[config.mk]
export PLATFORM = ihp-sg13g2
export DESIGN_NAME = data_mem_responder
export DESIGN_NICKNAME = d
export VERILOG_FILES = /design/src/rtl/data_mem_responder.sv
export SDC_FILE = /design/constraint.sdc
export NUM_CORES = 2
export LEC_CHECK = 0
export BUFFER_PORTS_ARGS = -buffer_cell sg13g2_buf_2
export CAP_MARGIN = 25
export CORE_MARGIN = 25
export CORE_UTILIZATION = 50
export CTS_BUF_LIST = sg13g2_buf_8
export CTS_CLUSTER_SIZE = 4
export DETAILED_ROUTE_END_ITERATION = 12
export GPL_ROUTABILITY_DRIVEN = 0
export PLACE_DENSITY = 0.74
export SLEW_MARGIN = 40
export SYNTH_ARGS = -nofsm -noshare
export SYNTH_HDL_FRONTEND = slang
export SYNTH_SLANG_ARGS = --single-unit
[constraint.sdc]
create_clock -name clk -period 4.27 [get_ports clk]
set_input_delay 0.854 -clock clk [delete_from_list [all_inputs] [get_ports clk]]
set_output_delay 0.854 -clock clk [all_outputs]
set_load 0.05 [all_outputs]
[src/rtl/data_mem_responder.sv]
// data_mem_responder
// Load/store responder for the core's data side. A request is latched in IDLE,
// held for a fixed number of wait states, then answered with a one-cycle
// Ready pulse. Err qualifies Ready when the access is rejected. The RAM is
// word-organised and little-endian, built from four byte-lane arrays with
// registered reads. Byte, half and word accesses are supported.
`timescale 1ns/1ps
module data_mem_responder #(
    parameter int DEPTH_WORDS = 64,
    parameter int LATENCY     = 2
) (
    input  logic        clk,
    input  logic        reset,
    input  logic        MemRead,
    input  logic        MemWrite,
    input  logic [31:0] Address,
    input  logic [31:0] WriteData,
    input  logic [2:0]  Funct3,
    output logic [31:0] ReadData,
    output logic        Ready,
    output logic        Err,
    output logic        Busy
);

    localparam int AW = (DEPTH_WORDS > 1) ? $clog2(DEPTH_WORDS) : 1;
    localparam int CW = $clog2(LATENCY + 1);

    typedef enum logic [1:0] {IDLE, WAIT, RESP} state_t;

    state_t         state_reg, state_next;
    logic [CW-1:0]  cnt_reg, cnt_next;
    logic [31:0]    addr_reg, addr_next;
    logic [31:0]    wdata_reg, wdata_next;
    logic [2:0]     f3_reg, f3_next;
    logic           rd_reg, rd_next;
    logic           wr_reg, wr_next;
    logic           ready_reg, ready_next;
    logic           err_reg, err_next;
    logic [31:0]    rdata_reg, rdata_next;
    logic           busy_reg, busy_next;

    logic           mem_we;
    logic [AW-1:0]  rd_idx;
    logic [AW-1:0]  wr_idx;
    logic [31:0]    ram_q;
    logic [31:0]    store_data;
    logic [3:0]     byte_en;
    logic [31:0]    load_val;
    logic [7:0]     byte_sel;
    logic [15:0]    half_sel;

    logic           op_both;
    logic           f3_bad;
    logic           misalign;
    logic           out_of_range;
    logic           access_err;

    // Rejection rules, all evaluated on the latched request.
    assign op_both      = rd_reg & wr_reg;
    assign f3_bad       = rd_reg ? ((f3_reg == 3'b011) || (f3_reg == 3'b110) || (f3_reg == 3'b111))
                                 : (f3_reg >= 3'b011);
    assign misalign     = ((f3_reg[1:0] == 2'b01) && addr_reg[0]) ||
                          ((f3_reg[1:0] == 2'b10) && (addr_reg[1:0] != 2'b00));
    assign out_of_range = (addr_reg[31:2] >= 30'(DEPTH_WORDS));
    assign access_err   = op_both | f3_bad | misalign | out_of_range;

    // The read port follows the live address while idle so the word is already
    // registered when LATENCY=1 jumps straight to RESP; no write can land
    // between that read and the response because only one access is in flight.
    assign rd_idx = (state_reg == IDLE) ? Address[AW+1:2] : addr_reg[AW+1:2];
    assign wr_idx = addr_reg[AW+1:2];

    genvar gi;
    generate
        for (gi = 0; gi < 4; gi++) begin : g_lane
            logic [7:0] lane_mem [DEPTH_WORDS];
            logic [7:0] lane_q_reg;

            // One byte lane: masked write on the response edge, registered read.
            always_ff @(posedge clk) begin
                if (mem_we && byte_en[gi]) begin
                    lane_mem[wr_idx] <= store_data[gi*8 +: 8];
                end
                lane_q_reg <= lane_mem[rd_idx];
            end

            assign ram_q[gi*8 +: 8] = lane_q_reg;
        end
    endgenerate

    // Store lane replication and byte enables from size and low address bits.
    always_comb begin
        store_data = wdata_reg;
        byte_en    = 4'b1111;
        case (f3_reg[1:0])
            2'b00: begin
                store_data = {4{wdata_reg[7:0]}};
                byte_en    = 4'b0001 << addr_reg[1:0];
            end
            2'b01: begin
                store_data = {2{wdata_reg[15:0]}};
                byte_en    = addr_reg[1] ? 4'b1100 : 4'b0011;
            end
            default: begin
                store_data = wdata_reg;
                byte_en    = 4'b1111;
            end
        endcase
    end

    // Load lane selection followed by sign or zero extension.
    always_comb begin
        byte_sel = ram_q[7:0];
        case (addr_reg[1:0])
            2'b00:   byte_sel = ram_q[7:0];
            2'b01:   byte_sel = ram_q[15:8];
            2'b10:   byte_sel = ram_q[23:16];
            default: byte_sel = ram_q[31:24];
        endcase
        half_sel = addr_reg[1] ? ram_q[31:16] : ram_q[15:0];
        case (f3_reg)
            3'b000:  load_val = {{24{byte_sel[7]}}, byte_sel};
            3'b001:  load_val = {{16{half_sel[15]}}, half_sel};
            3'b010:  load_val = ram_q;
            3'b100:  load_val = {24'b0, byte_sel};
            3'b101:  load_val = {16'b0, half_sel};
            default: load_val = 32'b0;
        endcase
    end

    // State register and registered outputs; reset aborts any access in flight.
    always_ff @(posedge clk or posedge reset) begin
        if (reset) begin
            state_reg <= IDLE;
            cnt_reg   <= '0;
            addr_reg  <= '0;
            wdata_reg <= '0;
            f3_reg    <= '0;
            rd_reg    <= 1'b0;
            wr_reg    <= 1'b0;
            ready_reg <= 1'b0;
            err_reg   <= 1'b0;
            rdata_reg <= '0;
            busy_reg  <= 1'b0;
        end else begin
            state_reg <= state_next;
            cnt_reg   <= cnt_next;
            addr_reg  <= addr_next;
            wdata_reg <= wdata_next;
            f3_reg    <= f3_next;
            rd_reg    <= rd_next;
            wr_reg    <= wr_next;
            ready_reg <= ready_next;
            err_reg   <= err_next;
            rdata_reg <= rdata_next;
            busy_reg  <= busy_next;
        end
    end

    // Next-state and output decode: accept, count wait states, respond.
    always_comb begin
        state_next = state_reg;
        cnt_next   = cnt_reg;
        addr_next  = addr_reg;
        wdata_next = wdata_reg;
        f3_next    = f3_reg;
        rd_next    = rd_reg;
        wr_next    = wr_reg;
        ready_next = 1'b0;
        err_next   = 1'b0;
        rdata_next = '0;
        busy_next  = busy_reg;
        mem_we     = 1'b0;
        case (state_reg)
            IDLE: begin
                if (MemRead || MemWrite) begin
                    addr_next  = Address;
                    wdata_next = WriteData;
                    f3_next    = Funct3;
                    rd_next    = MemRead;
                    wr_next    = MemWrite;
                    busy_next  = 1'b1;
                    if (LATENCY == 1) begin
                        state_next = RESP;
                        cnt_next   = '0;
                    end else begin
                        state_next = WAIT;
                        cnt_next   = CW'(LATENCY - 1);
                    end
                end
            end
            WAIT: begin
                cnt_next = cnt_reg - CW'(1);
                if (cnt_reg == CW'(1)) begin
                    state_next = RESP;
                end
            end
            RESP: begin
                ready_next = 1'b1;
                err_next   = access_err;
                rdata_next = (rd_reg && !access_err) ? load_val : 32'b0;
                mem_we     = wr_reg && !access_err;
                busy_next  = 1'b0;
                cnt_next   = '0;
                state_next = IDLE;
            end
            default: begin
                state_next = IDLE;
                busy_next  = 1'b0;
            end
        endcase
    end

    assign ReadData = rdata_reg;
    assign Ready    = ready_reg;
    assign Err      = err_reg;
    assign Busy     = busy_reg;

endmodule
### Yosys cells after proc, flatten, opt, wreduce, memory -nomap -nowiden

Memories as Yosys holds them, arrays and structs flattened. A register that Yosys moved wholly into a read port is not among the register bits.
Index checks and enable logic that the tools add are counted.

| storage, ports and cells | value |
|---|---|
| register bits after elaboration | 108 |
| input port bits | 71 |
| memories kept | 4 |
| word-level logic and storage cells | 90 |
| bits in latches | 0 |
| output and inout port bits | 35 |
| memory bits (read-only) | 0 |
| bits in writable memories | 2048 |

| cells by class | value |
|---|---|
| reductions and logical operators | 23 |
| $lt $le $gt $ge | 2 |
| add/subtract/negate cells | 1 |
| shift operators | 1 |
| multipliers | 0 |
| div/mod/pow operators | 0 |
| bitwise operators | 5 |
| equal/unequal tests | 16 |
| multiplexer cells | 27 |

Memory list:

| memory | words | bits a word | rd ports | clocked after Yosys merged registers in | wr ports | RTL line | source |
|---|---|---|---|---|---|---|---|
| g_lane[0].lane_mem | 64 | 8 | 1 | 1 | 1 | 76 | `logic [7:0] lane_mem [DEPTH_WORDS];` |
| g_lane[1].lane_mem | 64 | 8 | 1 | 1 | 1 | 76 |  |
| g_lane[2].lane_mem | 64 | 8 | 1 | 1 | 1 | 76 |  |
| g_lane[3].lane_mem | 64 | 8 | 1 | 1 | 1 | 76 |  |

Operator list:

| cell | number |
|---|---|
| $pmux 32 s5 | 1 |
| $mux 32 | 2 |
| $pmux 32 s2 | 1 |
| $ge 30x7->1 const B | 1 |
| $pmux 8 s3 | 1 |
| $mux 16 | 1 |
| $mux 1 | 13 |
| $eq 3x3->1 const B | 4 |
| $eq 2x1->1 const B | 4 |
| $logic_and 1x1->1 | 8 |
| $pmux 4 s2 | 1 |
| $reduce_and 2->1 | 4 |
| $eq 2x2->1 const B | 3 |
| $eq 3x2->1 const B | 2 |
| $logic_not 2->1 | 3 |
| $mux 6 | 1 |
| $pmux 2 s3 | 1 |
| $logic_or 1x1->1 | 4 |
| $mux 2 | 2 |
| $mux 4 | 1 |
| $pmux 2 s2 | 1 |
| $shl 1x2->4 const A | 1 |
| $eq 3x1->1 const B | 1 |
| $ge 3x2->1 const B | 1 |
| other kinds (11) | 13 |

### Longest topological paths before layout

| depth | value |
|---|---|
| depth in word-level cells | 13 |
| mapped depth | 15 |
| gate-level depth less buffers | 8 |

### Worst setup path before layout

OpenSTA, ideal clock, no wires.

| timing path | value |
|---|---|
| kind | in2reg |
| start point | input port Address[4] |
| end point | register g_lane[2].lane_q_reg[6] (read register of g_lane[2].lane_mem) |
| cell stages on the path | 10 |
| arrival | 2047 ps |
| path slack | 2103 ps |
| buffers on the path | 4 |
| library setup time | 119 ps |
| data required time | 4151 ps |
| cells stage by stage | buf_1 inv_1 mux2_1 buf_4 buf_4 buf_2 mux4_1 a221oi_1 a22oi_1 a21o_1 |

| on the way | value |
|---|---|
| cells in the longest elaborated chain, start to end | 1 |

Ends and longest elaborated chain:

| item | RTL line | source |
|---|---|---|
| start, declared | 16 | `input logic [31:0] Address,` |
| $mux 6 | 70 | `assign rd_idx = (state_reg == IDLE) ? Address[AW+1:2] : addr_reg[AW+1:2];` |
| end, declared | 77 | `logic [7:0] lane_q_reg;` |

Every way passes these cells.
A chain may end at the register's enable or synchronous reset.

### Final worst setup path

| timing path | value |
|---|---|
| start point | register state_reg[1] |
| end point | register g_lane[1].lane_q_reg[2] (read register of g_lane[1].lane_mem) |

| on the way | value |
|---|---|
| cells in the longest elaborated chain, start to end | 2 |

Ends and longest elaborated chain:

| item | RTL line | source |
|---|---|---|
| start, declared | 30 | `state_t state_reg, state_next;` |
| start signal, assigned | 146 | `state_reg <= state_next;` |
| $logic_not 2->1 | 70 |  |
| $mux 6 | 70 |  |
| end, declared | 77 |  |

Every way passes these cells.

==> metrics.csv <==
metric;value;unit
register area share after synthesis;56.0;%
clk root buf;buf_8;
startpoint types;flop;
Pins Over Slew Limit;0;
H-tree depth;7;
IO buf count;105;
clk sinks;2188;
CTS Buf Count;692;
mux contribution to synthesized area;27.6;%
Yosys reg bits;2188;
final hold vios;0;
XOR/XNOR Fraction of Synth Area;0;%
Cell Area, Placed;202000;um^2
Routed WL per cell;43.7;um
CTS clk-pin slew, worst paths;20;ps
hold crit path type;flop to flop;
CTS resizes;0;
Starting Density;50.3;%
all-layer global routing usage;13.2;%
post-layout min period;3840;ps
CTS max path bufs;4;
Residual DRC;0;
DR vias/cell;6.56;
Simple-Gate Fraction of Synth Area;7.34;%
initial detailed-routing violation count;5559;
status;finished with violations;
GR Overflow Total;0;
critical path required time;4690;ps
Leakage;11.5;uW
Routed WL;472000;um
Worst Skew;22.5;ps
final core occ;57.9;%
Worst Path Buf+Inv;6;
critical path capture point type;flop;
RSZ-0062 raised after global routing;no;
ratio of cells with drive above 1 in the final layout;9.97;%
max FFs per register;2048;
crit-path max FO;8;
Mapped Area;191000;um^2
Metal4 wire length;30100;um
slew at the pin closest to its max-slew limit;1190;ps
largest net degree at the start of global routing;17;
main combinational cell family by area after synthesis;multiplexers;
die area;447000;um^2
Worst-Skew Late Latency;570;ps
Ys Warns;1;
die height;669;um
max incr delay on CP;520;ps
WP data arrival;4260;ps
# rows;163;
first-pass GRT wire length;655000;um
Non-Filler Cell Area, Final;220000;um^2
Worst VDD drop;8.17;mV
post-CTS setup repair buffer count;0;
Tcrit/Tclk final;90.0;%
Metal2 WL;219000;um
most frequent cells in the layout;mux2_1 (2311), dfrbpq_1 (2188), tiehi (2080);
CTS tree;built;
Crit Path Class;flop to flop;
unique cell type count in the Yosys netlist;35;
max-cap check violation count;0;
Max-slew headroom;52.7;%
Final nets;10800;
post-synthesis compound-gate area fraction;2.76;%
Gate Count Post-Synth;7894;
Top cell by count, worst path;buf_1;
slowest CP cell;nor2_1;
commonest non-fill, non-tap cell in the layout;mux2_1;
max-fanout violation count;2;
Die W;669;um
Largest Register;g_lane.lane_mem;
violated checks;max-fanout violations;
fmax;0.260;GHz
most common flop cell mapped by yosys;dfrbpq_1;
Hold Buf Count CTS;0;
Post-DRT Antenna Nets;0;
core area;381000;um^2
vias post-DR;70700;
Largest delay share family, worst path;buffers and inverters;
final setup fails;0;
DP HPWL;350000;um
P&R area growth vs syn;15.1;%
Tap Cells;0;
Fin Setup TNS;0;ps
initial antenna violation count;6;
syn avg cell area;24.2;um^2
PD cells;314;nW/um^2
I/O pin count;106;
drt first pass iters;5;
worst-path cell chain;nor2_1 -> buf_1 -> buf_2 -> buf_1 -> mux2_1 -> buf_1 -> buf_1 -> buf_1 -> nor2_1 -> o21ai_1 -> nand4_1 -> mux2_1 -> a221oi_1 -> nand2b_1;
routed wire length on Metal3;218000;um
number of global-route vias before repair;72600;
-- cell families (layout without fill, tap and decap cells) --
family                 count (synthesis)  after routing
other                                  1           2084
AOI/OAI and AO/OA                    517            517
DFF                                 2188           2188
buffers and inverters                945           1750
and+or+nand+nor                     1648           1648
muxes                               2595           2595
-- worst reg2reg max path, stage by stage, from the launching register on --
cell and delay, ps:
dfrbpq_1 230, nor2_1 520, buf_1 280, buf_2 160, buf_1 180, mux2_1 290, buf_1 250, buf_1 240
buf_1 280, nor2_1 100, o21ai_1 130, nand4_1 130, mux2_1 160, a221oi_1 510, nand2b_1 240
-- metrics by stage --
step	hold slack (ps)	std cells	total power, uW	setup slack [ps]
CTS	295	10800	68500	536
finish	299	10800	69200	429
floorplan	270	9973	41800	1350
global placement	294	9992	48300	623
detailed placement	287	9992	48500	556
global route	307	10800	71000	260
-- area by class of cell --
class / instances / area, um^2
flip-flops and latches: 2188 / 107000
tie cells: 2080 / 15100
diodes: 4 / 21.8
inverters: 22 / 122
multi-input cells: 4760 / 72100
clock buffers: 785 / 18500
fillers: 18400 / 160000
repair buffers: 943 / 7230
-- path summary, 6_finish.rpt --
check                             startpoint                 endpoint  slack [ps]  cells after the start
worst max-delay path            state_reg[1]  g_lane[1].lane_q_reg[2]         430                     14
worst min-delay path                    Busy                     Busy         300                      2
worst max register to register  state_reg[1]  g_lane[1].lane_q_reg[2]         430                     14
worst min register to register          Busy                     Busy         300                      2
max in group asynchronous              reset             ReadData[22]        2600                      7
min in group asynchronous              reset             addr_reg[24]         630                      2
-- routing by layer --
layer   share of wire, %  up-vias  track usage (%)
Metal3                46     2681             22.2
Metal2                47    34200             29.3
Metal4               6.4      139             1.48
Metal1                 -    33800                -
Metal5              0.85        -            0.321
-- power by group --
group	total [uW]	switching, uW	internal [uW]
clock network	20400	6950	13400
registers	28900	439	28500
logic	19900	12900	6980
-- cell usage after synthesis (107+ instances only) --
cell | number | area share (%)
nand2_1 | 643 | 2.4
buf_8 | 153 | 1.9
nand3_1 | 235 | 1.1
dfrbpq_1 | 2188 | 56
buf_4 | 294 | 2.2
o21ai_1 | 214 | 1.0
a21oi_1 | 107 | 0.51
a22oi_1 | 120 | 0.68
nor2_1 | 333 | 1.3
buf_1 | 343 | 1.3
mux4_1 | 284 | 5.7
buf_2 | 123 | 0.58
mux2_1 | 2311 | 22
Power figures use the tool's default switching activity.
